### config.mk
export PLATFORM = asap7
export DESIGN_NAME = element_accumulate_f
export DESIGN_NICKNAME = d
export VERILOG_FILES = /design/src/rtl/hdc_float_pkg.sv /design/src/rtl/leading_zero_count.sv /design/src/rtl/element_accumulate_f.sv
export SDC_FILE = /design/constraint.sdc
export NUM_CORES = 1
export LEC_CHECK = 0
export BUFFER_PORTS_ARGS = -buffer_cell BUFx4_ASAP7_75t_R
export CAP_MARGIN = 20
export CORE_ASPECT_RATIO = 1.25
export CORE_UTILIZATION = 45
export CORNER = TC
export CTS_BUF_LIST = BUFx8_ASAP7_75t_R
export CTS_CLUSTER_SIZE = 28
export DETAILED_ROUTE_END_ITERATION = 10
export PLACE_DENSITY = 0.64
export SKIP_CTS_REPAIR_TIMING = 1
export SLEW_MARGIN = 40
export SYNTH_ARGS = -nofsm -noshare
export SYNTH_HDL_FRONTEND = slang
export SYNTH_SLANG_ARGS = --single-unit
### constraint.sdc
# times in ps, capacitances in fF
create_clock -name clk -period 2040 [get_ports clk]
set_clock_uncertainty 20 [all_clocks]
set_input_delay 102 -clock clk [delete_from_list [all_inputs] [get_ports clk]]
set_output_delay 102 -clock clk [all_outputs]
set_load 2 [all_outputs]
### src/rtl/hdc_float_pkg.sv
// Shared floating-point definitions for the hypervector bundling path.
// Field widths, accumulator FSM encoding and common constants.
package hdc_float_pkg;

    localparam int unsigned EXP_W   = 8;
    localparam int unsigned MANT_W  = 23;
    localparam int unsigned GUARD_W = 3;
    localparam int unsigned ELEM_W  = EXP_W + MANT_W + 1;

    typedef logic [2:0] acc_state_t;

    localparam acc_state_t S_IDLE  = 3'd0;
    localparam acc_state_t S_ALIGN = 3'd1;
    localparam acc_state_t S_ADD   = 3'd2;
    localparam acc_state_t S_NORM  = 3'd3;
    localparam acc_state_t S_EMIT  = 3'd4;

    localparam logic [ELEM_W-1:0] FP_ZERO = '0;

    function automatic logic [ELEM_W-1:0] max_finite(input logic sign);
        return {sign, {(EXP_W - 1){1'b1}}, 1'b0, {MANT_W{1'b1}}};
    endfunction

endpackage

### src/rtl/leading_zero_count.sv
// Combinational leading-zero counter; an all-zero input yields WIDTH.
module leading_zero_count
    import hdc_float_pkg::*;
#(
    parameter int unsigned WIDTH       = MANT_W + 1 + GUARD_W,
    parameter int unsigned COUNT_WIDTH = $clog2(WIDTH + 1)
) (
    input  logic [WIDTH-1:0]       value,
    output logic [COUNT_WIDTH-1:0] count
);

    logic found;

    always_comb begin
        count = '0;
        found = 1'b0;
        for (int i = WIDTH - 1; i >= 0; i--) begin
            if (!found) begin
                if (value[i]) begin
                    found = 1'b1;
                end else begin
                    count = count + COUNT_WIDTH'(1);
                end
            end
        end
    end

endmodule

### src/rtl/element_accumulate_f.sv
// Multi-cycle floating-point bundle accumulator: four-stage add per element,
// emits the truncated running sum for one cycle when the last element lands.
module element_accumulate_f
    import hdc_float_pkg::*;
#(
    parameter int unsigned EXPONENT_WIDTH = EXP_W,
    parameter int unsigned MANTISSA_WIDTH = MANT_W
) (
    input  logic                                   clk,
    input  logic                                   reset_n,
    input  logic                                   in_valid,
    output logic                                   in_ready,
    input  logic                                   in_last,
    input  logic [EXPONENT_WIDTH+MANTISSA_WIDTH:0] elem_in,
    output logic                                   out_valid,
    output logic [EXPONENT_WIDTH+MANTISSA_WIDTH:0] elem_out
);

    localparam int unsigned W     = EXPONENT_WIDTH + MANTISSA_WIDTH + 1;
    localparam int unsigned SIG_W = MANTISSA_WIDTH + 1 + GUARD_W;
    localparam int unsigned CNT_W = $clog2(SIG_W + 1);
    localparam int unsigned XE_W  = EXPONENT_WIDTH + 2;
    localparam logic [EXPONENT_WIDTH-1:0] EXP_ONES = '1;
    localparam logic [XE_W-1:0]           EXP_SAT  = {2'b00, EXP_ONES};

    acc_state_t state_q, state_d;

    logic [W-1:0]              op_q, acc_q, elem_out_q;
    logic                      last_q;
    logic                      big_sign_q, eff_sub_q;
    logic [EXPONENT_WIDTH-1:0] big_exp_q;
    logic [SIG_W-1:0]          big_sig_q, small_sig_q;
    logic [SIG_W:0]            sum_q, sum_d;

    function automatic logic [W-1:0] sat_value(input logic sign);
        return {sign, {(EXPONENT_WIDTH - 1){1'b1}}, 1'b0, {MANTISSA_WIDTH{1'b1}}};
    endfunction

    function automatic logic [SIG_W-1:0] significand(input logic [W-1:0] v);
        return {|v[W-2:MANTISSA_WIDTH], v[MANTISSA_WIDTH-1:0], {GUARD_W{1'b0}}};
    endfunction

    // Denormals flush to +0, inf/NaN clamp to max finite before entering the datapath.
    logic [EXPONENT_WIDTH-1:0] in_exp;
    logic [W-1:0]              op_clean;

    assign in_exp = elem_in[W-2:MANTISSA_WIDTH];

    always_comb begin
        op_clean = elem_in;
        if (in_exp == '0) begin
            op_clean = '0;
        end else if (&in_exp) begin
            op_clean = sat_value(elem_in[W-1]);
        end
    end

    // Ordering on {exp, mant} is magnitude ordering, so the big operand never goes negative.
    logic                      op_is_big;
    logic [W-1:0]              big_val, small_val;
    logic [EXPONENT_WIDTH-1:0] exp_diff;
    logic [SIG_W-1:0]          small_aligned;

    always_comb begin
        op_is_big = op_q[W-2:0] > acc_q[W-2:0];
        big_val   = op_is_big ? op_q : acc_q;
        small_val = op_is_big ? acc_q : op_q;
        exp_diff  = big_val[W-2:MANTISSA_WIDTH] - small_val[W-2:MANTISSA_WIDTH];
        if (32'(exp_diff) > SIG_W - 1) begin
            small_aligned = '0;
        end else begin
            small_aligned = significand(small_val) >> exp_diff;
        end
    end

    assign sum_d = eff_sub_q ? ({1'b0, big_sig_q} - {1'b0, small_sig_q})
                             : ({1'b0, big_sig_q} + {1'b0, small_sig_q});

    logic [CNT_W-1:0] lz;
    logic [SIG_W-1:0] norm_sig;
    logic [XE_W-1:0]  norm_exp;
    logic             exp_under, exp_over;
    logic [W-1:0]     norm_result;
    logic             unused_guard;

    leading_zero_count #(
        .WIDTH      (SIG_W),
        .COUNT_WIDTH(CNT_W)
    ) u_lzc (
        .value(sum_q[SIG_W-1:0]),
        .count(lz)
    );

    always_comb begin
        if (sum_q[SIG_W]) begin
            norm_sig = sum_q[SIG_W:1];
            norm_exp = {2'b00, big_exp_q} + XE_W'(1);
        end else begin
            norm_sig = sum_q[SIG_W-1:0] << lz;
            norm_exp = {2'b00, big_exp_q} - XE_W'(lz);
        end
        exp_under   = norm_exp[XE_W-1] || (norm_exp == '0);
        exp_over    = !norm_exp[XE_W-1] && (norm_exp >= EXP_SAT);
        norm_result = {big_sign_q, norm_exp[EXPONENT_WIDTH-1:0],
                       norm_sig[SIG_W-2 -: MANTISSA_WIDTH]};
        if (sum_q == '0 || exp_under) begin
            norm_result = '0;
        end else if (exp_over) begin
            norm_result = sat_value(big_sign_q);
        end
    end

    assign unused_guard = ^{norm_sig[GUARD_W-1:0], norm_exp[XE_W-2:EXPONENT_WIDTH]};

    always_comb begin
        state_d = state_q;
        case (state_q)
            S_IDLE:  if (in_valid) state_d = S_ALIGN;
            S_ALIGN: state_d = S_ADD;
            S_ADD:   state_d = S_NORM;
            S_NORM:  state_d = last_q ? S_EMIT : S_IDLE;
            S_EMIT:  state_d = S_IDLE;
            default: state_d = S_IDLE;
        endcase
    end

    always_ff @(posedge clk or negedge reset_n) begin
        if (!reset_n) begin
            state_q     <= S_IDLE;
            op_q        <= '0;
            acc_q       <= '0;
            elem_out_q  <= '0;
            last_q      <= 1'b0;
            big_sign_q  <= 1'b0;
            eff_sub_q   <= 1'b0;
            big_exp_q   <= '0;
            big_sig_q   <= '0;
            small_sig_q <= '0;
            sum_q       <= '0;
        end else begin
            state_q <= state_d;
            case (state_q)
                S_IDLE: begin
                    if (in_valid) begin
                        op_q   <= op_clean;
                        last_q <= in_last;
                    end
                end
                S_ALIGN: begin
                    big_sign_q  <= big_val[W-1];
                    eff_sub_q   <= big_val[W-1] ^ small_val[W-1];
                    big_exp_q   <= big_val[W-2:MANTISSA_WIDTH];
                    big_sig_q   <= significand(big_val);
                    small_sig_q <= small_aligned;
                end
                S_ADD: sum_q <= sum_d;
                S_NORM: begin
                    acc_q <= norm_result;
                    // Load the output here so it is already stable during the EMIT strobe.
                    if (last_q) elem_out_q <= norm_result;
                end
                S_EMIT: acc_q <= '0;
                default: ;
            endcase
        end
    end

    assign in_ready  = (state_q == S_IDLE);
    assign out_valid = (state_q == S_EMIT);
    assign elem_out  = elem_out_q;

endmodule

### asap7_excerpts/config.mk
# Excerpt of asap7/config.mk
# A value set with ?= is a default, which the design's own settings replace.
export DONT_USE_CELLS          = *x1p*_ASAP7* *xp*_ASAP7*
export DONT_USE_CELLS          += SDF* ICG*
export IO_PLACER_H             ?= M4
export IO_PLACER_V             ?= M5
export PLACE_DENSITY ?= 0.60
export MIN_ROUTING_LAYER       ?= M2
export MIN_CLK_ROUTING_LAYER   ?= M4
export MAX_ROUTING_LAYER       ?= M7
### asap7_excerpts/tech.lef
# Excerpt of asap7/lef/asap7_tech_1x_201209.lef
LAYER M2
  TYPE ROUTING ;
  DIRECTION HORIZONTAL ;
  WIDTH 0.018 ;
  PITCH 0.045 0.036 ;
END M2
LAYER M3
  TYPE ROUTING ;
  DIRECTION VERTICAL ;
  PITCH 0.036 ;
  WIDTH 0.018 ;
END M3
LAYER M4
  TYPE ROUTING ;
  DIRECTION HORIZONTAL ;
  PITCH 0.048 ;
  WIDTH 0.024 ;
END M4
LAYER M5
  TYPE ROUTING ;
  DIRECTION VERTICAL ;
  PITCH 0.048 ;
  WIDTH 0.024 ;
END M5
LAYER M6
  TYPE ROUTING ;
  DIRECTION HORIZONTAL ;
  PITCH 0.064 ;
  WIDTH 0.032 ;
END M6
LAYER M7
  TYPE ROUTING ;
  DIRECTION VERTICAL ;
  PITCH 0.064 ;
  WIDTH 0.032 ;
  TYPE ROUTING ;
  DIRECTION VERTICAL ;
END M7
# Excerpt of asap7/lef/asap7sc7p5t_28_R_1x_220121a.lef
SITE asap7sc7p5t
  CLASS CORE ;
  SIZE 0.054 BY 0.270 ;
END asap7sc7p5t
### asap7_excerpts/setRC.tcl
# Excerpt of asap7/setRC.tcl
# Resistance in kohm and capacitance in fF, per um of wire. Final timing uses extracted values instead.
set_layer_rc -layer M2 -resistance 4.62311E-02 -capacitance 1.84542E-01
set_layer_rc -layer M3 -resistance 3.63251E-02 -capacitance 1.53955E-01
set_layer_rc -layer M4 -resistance 2.03083E-02 -capacitance 1.89434E-01
set_layer_rc -layer M5 -resistance 1.93005E-02 -capacitance 1.71593E-01
set_layer_rc -layer M6 -resistance 1.18619E-02 -capacitance 1.76146E-01
set_layer_rc -layer M7 -resistance 1.25311E-02 -capacitance 1.47030E-01
set_wire_rc -signal -resistance 3.23151E-02 -capacitance 1.73323E-01
set_wire_rc -clock -resistance 5.13971E-02 -capacitance 1.44549E-01
### asap7_excerpts/cells.lib
/* Excerpt of the cell library that the flow read, with its values unchanged. Cells: for some kinds
   of gate, the type with the most total area after synthesis of run 1. Some cells of the worst
   setup path after synthesis of run 1 are included. Delay tables are given for some arcs of that
   path, cut to the rows and columns near its slews and loads. Where several tables fit an arc's
   edges, the slowest sets its delay; tables that set no delay on this path are left out. All files
   have the units and conditions of the first. Everything else is left out. */
/* asap7/lib/NLDM/asap7sc7p5t_AO_RVT_TT_nldm_211120.lib.gz */
library (asap7sc7p5t_AO_RVT_TT_nldm_211120) {
  delay_model : table_lookup;
  capacitive_load_unit (1,ff);
  leakage_power_unit : "1pW";
  time_unit : "1ps";
  voltage_unit : "1V";
  input_threshold_pct_fall : 50;
  input_threshold_pct_rise : 50;
  nom_temperature : 25;
  nom_voltage : 0.7;
  output_threshold_pct_fall : 50;
  output_threshold_pct_rise : 50;
  slew_lower_threshold_pct_fall : 10;
  slew_lower_threshold_pct_rise : 10;
  slew_upper_threshold_pct_fall : 90;
  slew_upper_threshold_pct_rise : 90;
  operating_conditions (PVT_0P7V_25C) {
    process : 1;
    temperature : 25;
    voltage : 0.7;
  }
  cell (AO21x1_ASAP7_75t_R) {
    area : 0.08748;
    leakage_power () {
      value : 121.333;
    }
    pin (Y) {
      direction : output;
      function : "(A1 * A2) + (B)";
    }
    pin (A1) {
      direction : input;
      capacitance : 0.556025;
    }
    pin (A2) {
      direction : input;
      capacitance : 0.57002;
    }
    pin (B) {
      direction : input;
      capacitance : 0.570737;
    }
  }
}
/* asap7/lib/NLDM/asap7sc7p5t_INVBUF_RVT_TT_nldm_220122.lib.gz */
library (asap7sc7p5t_INVBUF_RVT_TT_nldm_211120) {
  lu_table_template (delay_template_7x7_x1) {
    variable_1 : input_net_transition;
    variable_2 : total_output_net_capacitance;
  }
  cell (BUFx2_ASAP7_75t_R) {
    area : 0.0729;
    pin (Y) {
      direction : output;
      function : "A";
      timing () {
        related_pin : "A";
        timing_sense : positive_unate;
        timing_type : combinational;
        cell_fall (delay_template_7x7_x1) {
          index_1 ("5, 10, 20, 40");
          index_2 ("2.88, 5.76, 11.52");
          values ( \
            "21.5177, 26.7805, 36.4587", \
            "23.2247, 28.4881, 38.1668", \
            "26.8191, 32.0155, 41.7962", \
            "33.4216, 38.7057, 48.4234" \
          );
        }
      }
    }
    pin (A) {
      direction : input;
      capacitance : 0.534279;
    }
  }
  cell (INVx2_ASAP7_75t_R) {
    area : 0.05832;
    pin (Y) {
      direction : output;
      function : "!A";
      timing () {
        related_pin : "A";
        timing_sense : negative_unate;
        timing_type : combinational;
        cell_fall (delay_template_7x7_x1) {
          index_1 ("10, 20, 40, 80");
          index_2 ("1.44, 2.88, 5.76");
          values ( \
            "7.30973, 9.83937, 14.5092", \
            "9.59509, 12.9774, 18.1067", \
            "12.5998, 17.2747, 24.2315", \
            "16.4394, 22.9061, 32.6405" \
          );
        }
      }
    }
    pin (A) {
      direction : input;
      capacitance : 1.19281;
    }
  }
}
/* asap7/lib/NLDM/asap7sc7p5t_OA_RVT_TT_nldm_211120.lib.gz */
library (asap7sc7p5t_OA_RVT_TT_nldm_211120) {
  lu_table_template (delay_template_7x7_x1) {
    variable_1 : input_net_transition;
    variable_2 : total_output_net_capacitance;
  }
  cell (OA211x2_ASAP7_75t_R) {
    area : 0.11664;
    pin (Y) {
      direction : output;
      function : "(A1 * B * C) + (A2 * B * C)";
      timing () {
        related_pin : "B";
        timing_sense : positive_unate;
        timing_type : combinational;
        when : "(A1 * A2 * C)";
        cell_fall (delay_template_7x7_x1) {
          index_1 ("5, 10, 20");
          index_2 ("1.44, 2.88");
          values ( \
            "35.09, 39.0991", \
            "36.8354, 40.8781", \
            "40.1358, 44.159" \
          );
        }
      }
    }
    pin (A1) {
      direction : input;
      capacitance : 0.488092;
    }
    pin (A2) {
      direction : input;
      capacitance : 0.516908;
    }
    pin (B) {
      direction : input;
      capacitance : 0.393812;
    }
    pin (C) {
      direction : input;
      capacitance : 0.404454;
    }
  }
  cell (OA21x2_ASAP7_75t_R) {
    area : 0.10206;
    leakage_power () {
      value : 177.822;
    }
    pin (Y) {
      direction : output;
      function : "(A1 * B) + (A2 * B)";
    }
    pin (A1) {
      direction : input;
      capacitance : 0.554684;
    }
    pin (A2) {
      direction : input;
      capacitance : 0.584891;
    }
    pin (B) {
      direction : input;
      capacitance : 0.572654;
    }
  }
}
/* asap7/lib/NLDM/asap7sc7p5t_SEQ_RVT_TT_nldm_220123.lib */
library (asap7sc7p5t_SEQ_RVT_TT_nldm_220123) {
  cell (DFFASRHQNx1_ASAP7_75t_R) {
    area : 0.37908;
    leakage_power () {
      value : 288.555;
    }
    pin (QN) {
      direction : output;
      function : "IQN";
    }
    pin (CLK) {
      direction : input;
      capacitance : 0.462899;
    }
    pin (D) {
      direction : input;
      capacitance : 0.561679;
    }
    pin (RESETN) {
      direction : input;
      capacitance : 0.73979;
    }
    pin (SETN) {
      direction : input;
      capacitance : 1.07945;
    }
    ff (IQN,IQNN) {
      clear : "!SETN";
      clocked_on : "CLK";
      next_state : "!D";
      preset : "!RESETN";
    }
  }
}
/* asap7/lib/NLDM/asap7sc7p5t_SIMPLE_RVT_TT_nldm_211120.lib.gz */
library (asap7sc7p5t_SIMPLE_RVT_TT_nldm_211120) {
  lu_table_template (delay_template_7x7_x1) {
    variable_1 : input_net_transition;
    variable_2 : total_output_net_capacitance;
  }
  cell (AND2x2_ASAP7_75t_R) {
    area : 0.08748;
    leakage_power () {
      value : 149.786;
    }
    pin (Y) {
      direction : output;
      function : "(A * B)";
    }
    pin (A) {
      direction : input;
      capacitance : 0.483326;
    }
    pin (B) {
      direction : input;
      capacitance : 0.526322;
    }
  }
  cell (OR3x1_ASAP7_75t_R) {
    area : 0.08748;
    pin (Y) {
      direction : output;
      function : "(A) + (B) + (C)";
      timing () {
        related_pin : "A";
        timing_sense : positive_unate;
        timing_type : combinational;
        cell_fall (delay_template_7x7_x1) {
          index_1 ("5, 10, 20");
          index_2 ("1.44, 2.88");
          values ( \
            "29.3404, 35.2803", \
            "30.3813, 36.3023", \
            "33.2429, 39.1567" \
          );
        }
      }
    }
    pin (A) {
      direction : input;
      capacitance : 0.591509;
    }
    pin (B) {
      direction : input;
      capacitance : 0.553062;
    }
    pin (C) {
      direction : input;
      capacitance : 0.553348;
    }
  }
}
# Yosys cells after proc, flatten, opt, wreduce, memory -nomap -nowiden
# Cells that the tools add are included.
dict set report word_totals {
  register_bits 189
  output_inout_bits 34
  elab_cells 185
  inputBits 36
}
dict set report op_classes {
  magnitude_cmp 3
  n_shift 2
  bitwise 1
  reduce_logical 14
  n_mux 118
  addsub 31
  n_eq_ne 5
}
# cell n
set ops {}
lappend ops {{$mux W5} 52}
lappend ops {{$mux W32} 4}
lappend ops {{$add A5 B1 Y5 const B} 25}
lappend ops {{$pmux W32 S2} 1}
lappend ops {{$mux W31} 2}
lappend ops {{$mux W1} 52}
lappend ops {{$gt A31 B31 Y1} 1}
lappend ops {{$add A27 B27 Y28} 1}
lappend ops {{$logic_not A28 Y1} 1}
lappend ops {{$mux W28} 1}
lappend ops {{$sub A27 B27 Y28} 1}
lappend ops {{$mux W27} 1}
lappend ops {{$shl A27 B5 Y26} 1}
lappend ops {{$shr A27 B8 Y27} 1}
lappend ops {{$mux W26} 1}
lappend ops {{$reduce_or A8 Y1} 2}
lappend ops {{$pmux W3 S4} 1}
lappend ops {{$ge A10 B8 Y1 const B} 1}
lappend ops {{$logic_not A10 Y1} 1}
lappend ops {{$mux W10} 1}
lappend ops {{$add A8 B1 Y9 const B} 1}
lappend ops {{$sub A8 B5 Y9} 1}
lappend ops {{$gt A8 B5 Y1 const B} 1}
lappend ops {{$logic_not A8 Y1} 1}
lappend ops {{other kinds (15)} 19}

# Longest topological paths before layout
# Gate-level depths: netlist of run 1.
dict set report depth {
  depth_word 86
  mapped_depth 25
  ltp_nobuf 21
}

# By module
# From an unflattened synthesis of run 1, not the netlist that was laid out.
dict set report hier_totals {
  hier_cells 1977
  area_unflattened_um2 242.553
}
# module n_inst seq_area_each_um2 cells_each area_each_um2
set by_module_without_submodules {}
lappend by_module_without_submodules {element_accumulate_f 1 71.646 1919 237.173}
lappend by_module_without_submodules {leading_zero_count 1 0.000 58 5.380}

# Worst setup path before layout of run 1
# No wires, ideal clock.
dict set report synth_path {
  path_kind {reg-to-reg}
  from {register sum_q[23]}
  to {register acc_q[10]}
  arrival_ps 740.2
  setup_slack_ps 1252.7
  setup_ps 27.2
  n_path_buf 4
  stages_incl_launch_ff 24
  period_less_slack_ps 787.3
  required_ps 1992.8
  path_cell_list {DFFASRHQNx1 -> AND4x1 -> AND4x1 -> BUFx3 -> INVx2 -> OR3x1 -> OA211x2 -> AOI21x1 -> INVx2 -> BUFx2 -> BUFx2 -> FAx1 -> INVx1 -> MAJx2 -> MAJx2 -> MAJx2 -> AND3x1 -> AOI21x1 -> XNOR2x2 -> OR4x1 -> OA21x2 -> BUFx2 -> OA211x2 -> OAI22x1}
}
dict set report synth_via {
  elab_chain_cells 78
}
# item line
set synth_rtl {}
lappend synth_rtl {{start, declared} element_accumulate_f.sv:33} ;# logic [SIG_W:0] sum_q, sum_d;
lappend synth_rtl {{start signal, assigned} element_accumulate_f.sv:156} ;# S_ADD: sum_q <= sum_d;
lappend synth_rtl {{$mux W5} leading_zero_count.sv:19} ;# if (value[i]) begin
lappend synth_rtl {{$mux W5} leading_zero_count.sv:18} ;# if (!found) begin
lappend synth_rtl {{$add A5 B1 Y5} leading_zero_count.sv:22} ;# count = count + COUNT_WIDTH'(1);
lappend synth_rtl {{$mux W5} leading_zero_count.sv:19}
lappend synth_rtl {{$mux W5} leading_zero_count.sv:18}
lappend synth_rtl {{$add A5 B1 Y5} leading_zero_count.sv:22}
lappend synth_rtl {{$mux W5} leading_zero_count.sv:19}
lappend synth_rtl {{$mux W5} leading_zero_count.sv:18}
lappend synth_rtl {{[62 not listed]} n/a}
lappend synth_rtl {{$mux W5} leading_zero_count.sv:18}
lappend synth_rtl {{$sub A8 B5 Y9} element_accumulate_f.sv:100} ;# norm_exp = {2'b00, big_exp_q} - XE_W'(lz);
lappend synth_rtl {{$mux W10} element_accumulate_f.sv:95} ;# if (sum_q[SIG_W]) begin
lappend synth_rtl {{$ge A10 B8 Y1 (tied with other cells)} element_accumulate_f.sv:103} ;# exp_over = !norm_exp[XE_W-1] && (norm_exp >= EXP_SAT);
lappend synth_rtl {{$logic_and A1 B1 Y1 / $logic_or A1 B1 Y1 (equally long branches)} {element_accumulate_f.sv:103, element_accumulate_f.sv:102}}
lappend synth_rtl {{$mux W31 / $logic_or A1 B1 Y1 (equally long branches)} {element_accumulate_f.sv:108, element_accumulate_f.sv:106}}
lappend synth_rtl {{$mux W32 *} element_accumulate_f.sv:106} ;# if (sum_q == '0 || exp_under) begin
lappend synth_rtl {{$pmux W32 S2 *} element_accumulate_f.sv:142} ;# case (state_q)
lappend synth_rtl {{end signal, assigned} element_accumulate_f.sv:158} ;# acc_q <= norm_result;
lappend synth_rtl {{end, declared} element_accumulate_f.sv:28} ;# logic [W-1:0] op_q, acc_q, elem_out_q;
# Every way passes the cells marked *; elsewhere a longest branch is shown, timed or not.
# A chain may end at the register's enable or synchronous reset.

# Final worst setup path of run 1
dict set report layout_path {
  from {register sum_q[24]}
  to {register acc_q[23]}
}
dict set report layout_via {
  elab_chain_cells 81
}
# item line
set layout_rtl {}
lappend layout_rtl {{$mux W5} leading_zero_count.sv:19}
lappend layout_rtl {{$mux W5} leading_zero_count.sv:18}
lappend layout_rtl {{$add A5 B1 Y5} leading_zero_count.sv:22}
lappend layout_rtl {{$mux W5} leading_zero_count.sv:19}
lappend layout_rtl {{$mux W5} leading_zero_count.sv:18}
lappend layout_rtl {{$add A5 B1 Y5} leading_zero_count.sv:22}
lappend layout_rtl {{$mux W5} leading_zero_count.sv:19}
lappend layout_rtl {{$mux W5} leading_zero_count.sv:18}
lappend layout_rtl {{[65 not listed]} n/a}
lappend layout_rtl {{$mux W5} leading_zero_count.sv:18}
lappend layout_rtl {{$sub A8 B5 Y9} element_accumulate_f.sv:100}
lappend layout_rtl {{$mux W10} element_accumulate_f.sv:95}
lappend layout_rtl {{$ge A10 B8 Y1 (tied with other cells)} element_accumulate_f.sv:103}
lappend layout_rtl {{$logic_and A1 B1 Y1 / $logic_or A1 B1 Y1 (equally long branches)} {element_accumulate_f.sv:103, element_accumulate_f.sv:102}}
lappend layout_rtl {{$mux W31 / $logic_or A1 B1 Y1 (equally long branches)} {element_accumulate_f.sv:108, element_accumulate_f.sv:106}}
lappend layout_rtl {{$mux W32 *} element_accumulate_f.sv:106}
lappend layout_rtl {{$pmux W32 S2 *} element_accumulate_f.sv:142}
# Marked as above.

# Use of the excerpt's cells after synthesis of run 1
# lib_cell n area_um2
set synth_cell_usage {}
lappend synth_cell_usage {DFFASRHQNx1 189 71.646}
lappend synth_cell_usage {AO21x1 207 18.108}
lappend synth_cell_usage {AND2x2 136 11.897}
lappend synth_cell_usage {OA21x2 114 11.635}
lappend synth_cell_usage {OA211x2 90 10.498}
lappend synth_cell_usage {BUFx2 112 8.165}
lappend synth_cell_usage {OR3x1 64 5.599}
lappend synth_cell_usage {INVx2 2 0.117}
lappend synth_cell_usage {{types not in the excerpt (40)} 917 97.963}
lappend synth_cell_usage {total 1831 235.627}

# Worst setup path after synthesis of run 1, arc by arc
# No wires, ideal clock.
dict set report synth_launch {
  path_kind {reg-to-reg}
  launch_clock_arrival_ps 0.0
}
# lib_cell pins edge_in_out input_transition_ps fanout output_load_fF arc_delay_ps out_arrival_ps
set synth_arcs {}
lappend synth_arcs {DFFASRHQNx1 CLK->QN rise->rise 0.0 7 4.28 70.1 70.1}
lappend synth_arcs {AND4x1 A->Y rise->rise 51.0 4 3.34 50.5 120.7}
lappend synth_arcs {AND4x1 B->Y rise->rise 37.4 1 0.63 34.5 155.2}
lappend synth_arcs {BUFx3 A->Y rise->rise 14.3 7 5.38 24.6 179.8}
lappend synth_arcs {INVx2 A->Y rise->fall 20.0 4 2.15 11.3 191.0}
lappend synth_arcs {OR3x1 A->Y fall->fall 11.9 3 2.18 34.0 225.0}
lappend synth_arcs {OA211x2 A2->Y fall->fall 21.6 1 1.13 35.5 260.5}
lappend synth_arcs {AOI21x1 B->Y fall->rise 14.5 9 5.41 31.7 292.2}
lappend synth_arcs {INVx2 A->Y rise->fall 53.1 3 2.03 16.0 308.2}
lappend synth_arcs {BUFx2 A->Y fall->fall 17.9 10 6.00 31.7 339.9}
lappend synth_arcs {BUFx2 A->Y fall->fall 24.5 10 7.56 36.6 376.5}
lappend synth_arcs {FAx1 B->CON fall->rise 29.7 2 1.59 35.3 411.8}
lappend synth_arcs {INVx1 A->Y rise->fall 52.7 1 1.13 17.5 429.2}
lappend synth_arcs {MAJx2 B->Y fall->fall 19.5 1 0.96 31.5 460.8}
lappend synth_arcs {MAJx2 C->Y fall->fall 11.4 1 0.96 27.9 488.7}
lappend synth_arcs {MAJx2 C->Y fall->fall 11.3 1 0.54 26.9 515.6}
lappend synth_arcs {AND3x1 C->Y fall->fall 9.7 3 2.16 22.1 537.7}
lappend synth_arcs {AOI21x1 B->Y fall->rise 17.8 1 0.94 15.1 552.8}
lappend synth_arcs {XNOR2x2 B->Y rise->fall 17.5 3 1.76 38.4 591.2}
lappend synth_arcs {OR4x1 A->Y fall->fall 13.5 1 0.55 32.4 623.7}
lappend synth_arcs {OA21x2 A1->Y fall->fall 12.9 8 3.67 30.9 654.5}
lappend synth_arcs {BUFx2 A->Y fall->fall 18.7 10 3.96 28.3 682.9}
lappend synth_arcs {OA211x2 B->Y fall->fall 17.9 2 2.21 41.6 724.5}
lappend synth_arcs {OAI22x1 B2->Y fall->rise 18.2 1 0.56 15.7 740.2}
dict set report synth_capture {
  arrival_ps 740.2
  required_ps 1992.8
  setup_slack_ps 1252.7
}

==> results of run 1 <==
==> cell usage in the layout (no fill, tap or decap), types with 6 or more instances in the layout <==
master       count
OA21x2         114
OR3x1           64
OA211x2         90
TIEHIx1        189
OAI21x1         19
AO211x2         15
OR4x1           11
AO221x1         26
AO21x1         206
AND3x1          52
BUFx3            9
AOI22x1          6
AND5x1           6
AO22x1          24
AND2x2         136
DFFASRHQNx1    189
AND4x1          19
AOI211x1         8
AOI221x1        14
AO32x1          22
BUFx4           68
MAJx2           45
OAI22x1         67
BUFx6f          10
NAND2x1        112
OR2x2           58
INVx1          191
XNOR2x2         62
NOR2x1          36
XOR2x2          19
BUFx8           18
AOI21x1         37
AO222x2          9
OA22x2           6
==> synth_stat cells (25+ instances only) <==
cell,number,share of area
OA21x2,114,0.049
AO22x1,25,0.014
NAND2x1,112,0.042
XNOR2x2,62,0.042
AND2x2,136,0.050
OA211x2,90,0.045
OR3x1,64,0.024
INVx1,193,0.036
OAI22x1,67,0.041
DFFASRHQNx1,189,0.30
AO221x1,26,0.016
AND3x1,52,0.019
OR2x2,58,0.022
MAJx2,45,0.025
NOR2x1,36,0.013
AO21x1,207,0.077
BUFx2,112,0.035
AOI21x1,37,0.018
==> routing by layer <==
metal / track usage / vias up / wire [um]
M4: 0.02144 / 99 / 540
M6: 0 / 0 / 0
M1: - / 6647 / -
M3: 0.2611 / 1114 / 3332
M2: 0.2504 / 10351 / 2057
M5: 0.03445 / 0 / 203
M7: 0 / - / 0
==> per-stage QoR <==
step                      cells  hold WS (ps)
after global placement     2156         36.87
after detailed placement   2169         37.26
after CTS                  2201         32.30
after floorplan            2019         34.75
final                      2210         18.19
after global routing       2210         15.08
==> state kept, by name, indices dropped and copies added, names as in the netlist <==
| register | cells |
|---|---|
| sum_q | 28 |
| elem_out | 32 |
| big_sign_q | 1 |
| state_q | 3 |
| last_q | 1 |
| small_sig_q | 27 |
| big_sig_q | 24 |
| big_exp_q | 8 |
| eff_sub_q | 1 |
| op_q | 32 |
| acc_q | 32 |
==> cell type report <==
cell class | count | area [um^2]
Sequential cell | 189 | 71.65
Timing Repair Buffer | 100 | 12.09
Fill cell | 2686 | 259.2
Tie cell | 189 | 8.267
Clock inverter | 14 | 4.359
Tap cell | 188 | 5.482
Multi-Input combinational cell | 1317 | 145.2
Clock buffer | 18 | 3.149
Inverter | 195 | 8.588
==> cells by family after synthesis <==
kind of cell	synth area share
AO/OA/AOI/OAI	0.3331
AND/OR/NAND/NOR	0.1972
adder cells (fa/ha/maj)	0.02853
flip-flops	0.3041
XOR/XNOR	0.05736
buffers and inverters	0.07951
other	0.0001856
==> worst paths after layout <==
kind,end,slack [ps],cells after the start
hold / removal,elem_out[31],18,2
min in group clk,last_q,33,2
max in group asynchronous,small_sig_q[10],1814,5
setup / recovery,acc_q[23],1115,22
hold reg to reg,elem_out[23],36,1
setup reg to reg,acc_q[23],1115,22
==> impl_metrics.csv, run 1 <==
group,metric,value,unit
logic_synthesis,synth_area,235.6,um^2
grt,grt_max_degree,92,
placement,place.gp.congestion,0.5989,
detailed_routing,vias_per_cell,8.240,
timing,hold_violations,0,
timing,tightest_slew,182.5,ps
detailed_routing,drt-initial-drc-count,520,
clock_tree,cts_buffers,17,
timing,setup_viol,0,
logic_synthesis,yosysUniqueCellTypes,48,
critical_path,cp_common_cell,"AND4x1",
grt,grt_first_pass_wirelength,9122,um
timing,min_period,924.8,ps
critical_path,crit_path_start,"sum_q[24]",
die,die_w,22.47,um
critical_path,cp-end-kind,"flop",
logic_synthesis,synth_flop_cell,"DFFASRHQNx1",
grt,grt_pass1_vias,15881,
placement,port_buffers,69,
die,die_h,27.58,um
die,fp.coreArea,518.1,um^2
critical_path,cp.buffers_inverters,4,
critical_path,critPathArrivalTime,967,ps
final_layout,drive_above_1_share,0.3492,
placement,pre_cts_ws,1079,ps
job,drv_cap,0,
die,placementRows,94,
clock_tree,cts_root_buf,"BUFx8",
detailed_routing,postRouteAntennaNets,0,
critical_path,path_class,"flop to flop",
detailed_routing,wirelength,6134,um
clock_tree,cts_buffer_depth,2,
critical_path,cp_max_fo,30,
logic_synthesis,ys_ff_latch,189,
worst_hold_path,hp-class,"primary input to async pin",
die,initial_core_util,0.4548,
die,ios,70,
clock_tree,htreeDepth,4,
timing,setup_slack,1115,ps
timing,fmax,1081,MHz
clock_tree,path_clk_slew,27,ps
status,status,"finished, final reports clean",
clock_tree,cts.sinks,189,
timing,drv_slew,0,
detailed_routing,num_vias,18211,
timing,rsz0062_at_grt,"false",
placement,placed_area,249.7,um^2
timing,post-route-period-util,0.4533,
critical_path,reg2reg_from,"sum_q[24]",
logic_synthesis,yosysSeqAreaShare,0.3041,
critical_path,cpPeakStageDelay,85,ps
final_layout,n_antenna_cell,0,
critical_path,critical_path.top_delay_family,"simple AND/OR/NAND/NOR gates",
clock_tree,insertion_delay,73,ps
grt,grt_usage,0.1173,
logic_synthesis,synth_warnings,1,
placement,hpwl,4867,um
final_layout,utilization,0.4996,
final_layout,final_area,258.8,um^2
detailed_routing,wl_per_cell,2.776,um
die,dieArea,619.7,um^2
detailed_routing,route.detailed.drc,0,
critical_path,crit_required,2082,ps
logic_synthesis,async_flop_share,1.000,
detailed_routing,drt_pre_antenna_iters,4,
final_layout,areaGrowthSynthToFinish,9.839,%
critical_path,critPathLaunchType,"flop",
timing,fin_tns_setup,0,ps
final_layout,nets,2049,
grt,grt_overflow,0,
logic_synthesis,postSynthCellCount,1831,
critical_path,slowest_stage,"DFFASRHQNx1",
logic_synthesis,synth_area_per_cell,0.1287,um^2
critical_path,worstPathCellList,"AND4x1, AND4x1, INVx2, OR3x1, OA211x2, AOI21x1, BUFx4f, INVx2, MAJx2, MAJx2, INVx1, FAx1, XNOR2x2, AO21x1, XNOR2x2, AND2x2, AND4x1, AND4x1, AO21x2, OR2x2, OR3x1, OAI21x1",
timing,slew-limit-headroom,0.4296,
clock_tree,tritoncts,"done",
Power of run 1 is left out: the tool's default activity adds up to more than one toggle a clock period on the data nets, which glitch-free logic cannot reach.
==> run 2, diff against run 1 <==
PLACE_DENSITY = 0.67   (was 0.64)
clock period = 740 ps   (was 2040 ps; I/O delays follow)
==> impl_metrics.csv, run 2 (synthesized netlist as in run 1, its figures left out) <==
group,metric,value,unit
status,status,"finished, final reports clean",
die,placementRows,94,
detailed_routing,wirelength,6503,um
clock_tree,cts_buffers,17,
timing,drv_slew,0,
critical_path,cp.depth,19,
detailed_routing,wl_per_cell,2.790,um
die,die_w,22.47,um
critical_path,critical_path.top_delay_family,"simple AND/OR/NAND/NOR gates",
timing,hold_violations,0,
placement,place_inst,2240,
critical_path,reg2reg_slack,14,ps
timing,tightest_slew,177.8,ps
detailed_routing,vias_per_cell,8.221,
final_layout,areaGrowthSynthToFinish,13.61,%
detailed_routing,num_vias,19162,
timing,holdWs,6.112,ps
timing,min_period,725.9,ps
critical_path,slowest_stage,"DFFASRHQNx1",
critical_path,crit_required,768,ps
critical_path,cp-endpoint,"acc_q[4]",
final_layout,final_area,267.7,um^2
critical_path,critPathArrivalTime,754,ps
final_layout,n_antenna_cell,0,
final_layout,layout_common_cells,"AO21x1 (207), INVx1 (192), DFFASRHQNx1 (189), TIEHIx1 (189), AND2x2 (136)",
clock_tree,insertion_delay,73,ps
placement,place.gp.congestion,0.6431,
grt,grt_usage,0.1224,
critical_path,critPathLaunchType,"flop",
critical_path,reg2reg_depth,19,
clock_tree,cts.sinks,189,
detailed_routing,wl_m2,2043,um
final_layout,layout_commonest_cell,"AO21x1",
grt,grt_overflow,0,
placement,placed_area,255.4,um^2
die,ios,70,
critical_path,cp-end-kind,"flop",
worst_hold_path,hp-class,"primary input to flop",
timing,fmax,1378,MHz
timing,rsz0062_at_grt,"false",
critical_path,worstPathCellList,"AND4x2, AND4x1, AND4x1, AND3x1, NAND2x1, OR2x2, AND3x2, MAJx2, MAJx2, INVx1, FAx1, XNOR2x2, AO21x1, XNOR2x2, OR4x1, OR4x1, OA21x2, OA211x2, OAI22x1",
detailed_routing,drt-initial-drc-count,511,
placement,port_buffers,69,
timing,fin_tns_setup,0,ps
detailed_routing,m4_length,624,um
placement,hpwl,5142,um
critical_path,path_class,"flop to flop",
grt,grt_pass1_vias,16380,
die,initial_core_util,0.4548,
clock_tree,htreeDepth,4,
die,die_h,27.58,um
grt,grt_max_degree,112,
timing,post-route-period-util,0.9810,
grt,grt_first_pass_wirelength,9467,um
timing,setup_viol,0,
critical_path,reg2reg_from,"sum_q[23]",
critical_path,reg2reg_to,"acc_q[4]",
detailed_routing,wl_m3,3608,um
die,fp.coreArea,518.1,um^2
critical_path,cp_max_fo,13,
final_layout,nFillCells,2677,
critical_path,cpPeakStageDelay,62,ps
clock_tree,cts_buffer_depth,2,
clock_tree,tritoncts,"done",
final_layout,finalNonFillerCells,2331,
clock_tree,path_clk_slew,23,ps
timing,slew-limit-headroom,0.4445,
clock_tree,cts_root_buf,"BUFx8",
critical_path,cp.buffers_inverters,1,
detailed_routing,postRouteAntennaNets,0,
die,dieArea,619.7,um^2
final_layout,drive_above_1_share,0.3854,
final_layout,nets,2170,
detailed_routing,drt_pre_antenna_iters,4,
critical_path,crit_path_start,"sum_q[23]",
job,drv_cap,0,
detailed_routing,route.detailed.drc,0,
-- run 2: cell count changes in the layout (fill, tap and decap cells not counted), sizes merged --
cell / previous run / this run
CKINVDC: 12 / 9
INV: 197 / 200
OA21: 114 / 115
BUF: 118 / 238
-- run 2: worst min-delay path by stage --
stage | slack, ps | cells past startpoint | to | from
6_report | 6 | 4 | op_q[27] | elem_in[27]
5_1_grt | 2 | 3 | state_q[0] | in_valid
4_1_cts | -37 | 1 | elem_out[23] | reset_n
3_5_place_dp | 37 | 1 | elem_out[27] | elem_out[27]
3_3_place_gp | 37 | 1 | elem_out[31] | elem_out[31]
2_1_floorplan | -4 | 0 | acc_q[0] | reset_n
-- run 2: area by class of cell --
cell class / count / area [um^2] / area share
timing repair buffer: 220 / 21.42 / 0.08001
inverter: 195 / 8.573 / 0.03202
tie: 189 / 8.267 / 0.03088
sequential: 189 / 71.65 / 0.2676
clock buffer: 18 / 3.149 / 0.01176
multi-input combinational: 1318 / 145.4 / 0.5433
tap: 188 / 5.482 / 0.02048
clock inverter: 14 / 3.732 / 0.01394
-- run 2: per-layer routing --
metal / track usage / share of wire
M7: 0 / 0
M3: 0.2848 / 0.55
M4: 0.02275 / 0.096
M5: 0.03322 / 0.035
M2: 0.2485 / 0.31
M6: 0 / 0
-- run 2: worst reg2reg max path, stage delays in order (launching register included) --
cell and delay (ps):
DFFASRHQNx1 62, AND4x2 47, AND4x1 39, AND4x1 41, AND3x1 33, NAND2x1 13, OR2x2 29, AND3x2 27
MAJx2 33, MAJx2 31, INVx1 14, FAx1 21, XNOR2x2 34, AO21x1 21, XNOR2x2 38, OR4x1 33
OR4x1 45, OA21x2 40, OA211x2 63, OAI22x1 21
-- run 2: stage by stage --
stage,utilization,worst slack [ps]
5_1_grt,0.5167,0.2804
3_5_place_dp,0.4929,14.61
6_report,0.5167,14.05
3_3_place_gp,0.4905,24.15
4_1_cts,0.5062,9.556
2_1_floorplan,-,-10.53
Power of run 2 is left out for the same reason.
==> run 3, diff against run 2 <==
PLACE_DENSITY = 0.64   (was 0.67)
clock period = 780 ps   (was 740 ps; I/O delays follow)
==> impl_metrics.csv, run 3 (synthesized netlist as in run 1, its figures left out) <==
group,metric,value,unit
status,status,"finished, final reports clean",
grt,grt_usage,0.1237,
die,placementRows,94,
final_layout,nets,2152,
die,ios,70,
placement,place.gp.congestion,0.6502,
die,fp.coreArea,518.1,um^2
final_layout,finalNonFillerCells,2313,
detailed_routing,route.detailed.drc,0,
critical_path,critPathArrivalTime,792,ps
placement,port_buffers,69,
critical_path,critPathLaunchType,"flop",
detailed_routing,wl_m2,2145,um
grt,grt_first_pass_wirelength,9577,um
timing,min_period,749.1,ps
placement,place_inst,2227,
detailed_routing,wirelength,6492,um
detailed_routing,num_vias,18981,
clock_tree,cts_root_buf,"BUFx8",
final_layout,final_area,266.0,um^2
timing,post-route-period-util,0.9604,
detailed_routing,drt-initial-drc-count,572,
critical_path,cp-end-kind,"flop",
critical_path,slowest_stage,"DFFASRHQNx1",
timing,drv_slew,0,
detailed_routing,postRouteAntennaNets,0,
timing,fmax,1335,MHz
detailed_routing,drt_pre_antenna_iters,5,
final_layout,layout_common_cells,"AO21x1 (207), INVx1 (192), DFFASRHQNx1 (189), TIEHIx1 (189), AND2x2 (136)",
clock_tree,htreeDepth,4,
clock_tree,insertion_delay,73,ps
timing,rsz0062_at_grt,"false",
timing,slew-limit-headroom,0.4232,
placement,placed_area,254.7,um^2
detailed_routing,vias_per_cell,8.206,
critical_path,cp_common_cell,"AND4x1",
job,drv_cap,0,
die,die_w,22.47,um
detailed_routing,m4_length,587,um
detailed_routing,wl_m3,3515,um
critical_path,crit_required,823,ps
critical_path,cpPeakStageDelay,61,ps
die,initial_core_util,0.4548,
final_layout,n_antenna_cell,0,
critical_path,worstPathCellList,"AND4x2, AND4x1, INVx2, OR5x1, INVx1, OR3x1, AND3x2, MAJx2, MAJx2, INVx1, FAx1, XNOR2x2, AO21x1, XNOR2x2, AND2x2, AND4x1, AND4x1, AO21x2, OR2x2, BUFx6f, OAI22x1",
critical_path,cp_max_fo,11,
die,die_h,27.58,um
critical_path,cp.buffers_inverters,4,
final_layout,utilization,0.5135,
timing,tightest_slew,184.6,ps
timing,fin_tns_setup,0,ps
grt,grt_pass1_vias,16461,
die,dieArea,619.7,um^2
clock_tree,tritoncts,"done",
clock_tree,cts_buffers,17,
clock_tree,cts.sinks,189,
clock_tree,cts_buffer_depth,2,
placement,hpwl,5160,um
timing,hold_violations,0,
detailed_routing,wl_per_cell,2.807,um
critical_path,path_class,"flop to flop",
clock_tree,path_clk_slew,27,ps
grt,grt_max_degree,80,
final_layout,areaGrowthSynthToFinish,12.90,%
critical_path,critical_path.top_delay_family,"simple AND/OR/NAND/NOR gates",
final_layout,drive_above_1_share,0.3798,
grt,grt_overflow,0,
worst_hold_path,hp-class,"primary input to flop",
final_layout,layout_commonest_cell,"AO21x1",
timing,setup_viol,0,
[run 3: path summary, 6_finish.rpt]
| check | from | endpoint | slack (ps) | depth (start not counted) |
|---|---|---|---|---|
| hold / removal | in_last | last_q | 6 | 4 |
| setup reg to reg | sum_q[25] | elem_out[19] | 31 | 21 |
| setup / recovery | sum_q[25] | elem_out[19] | 31 | 21 |
| max in group asynchronous | reset_n | small_sig_q[15] | 543 | 8 |
| min in group asynchronous | reset_n | elem_out[31] | 14 | 5 |
| hold reg to reg | elem_out[27] | elem_out[27] | 36 | 1 |
[run 3: worst register-to-register path, stage delays in order, from the launching register on]
cell and delay (ps):
DFFASRHQNx1 61, AND4x2 47, AND4x1 59, INVx2 22, OR5x1 46, INVx1 17, OR3x1 23, AND3x2 35
MAJx2 29, MAJx2 27, INVx1 13, FAx1 25, XNOR2x2 42, AO21x1 22, XNOR2x2 31, AND2x2 25
AND4x1 31, AND4x1 32, AO21x2 33, OR2x2 49, BUFx6f 40, OAI22x1 16
[run 3: area by class of cell]
cell class / count / area [um^2]
Clock buffer: 17 / 2.974
Timing Repair Buffer: 203 / 19.95
Clock inverter: 15 / 3.907
Fill cell: 2702 / 252.0
Multi-Input combinational cell: 1317 / 145.2
Tie cell: 189 / 8.267
Inverter: 195 / 8.573
Sequential cell: 189 / 71.65
Tap cell: 188 / 5.482
[run 3: metrics by stage]
stage	worst slack, ps	hold slack [ps]
finish	30.90	5.859
global route	17.29	3.125
CTS	41.48	-36.41
detailed placement	46.59	37.06
global placement	49.82	36.78
floorplan	3.116	-2.163
[run 3: routing by layer]
layer,vias up,track usage,part of all wire
M1,6852,-,-
M2,10763,0.2630,0.33
M3,1231,0.2759,0.54
M4,127,0.02313,0.090
M5,4,0.03587,0.036
M6,4,0,0
M7,-,0.001167,0.0011
Power of run 3 is left out for the same reason.
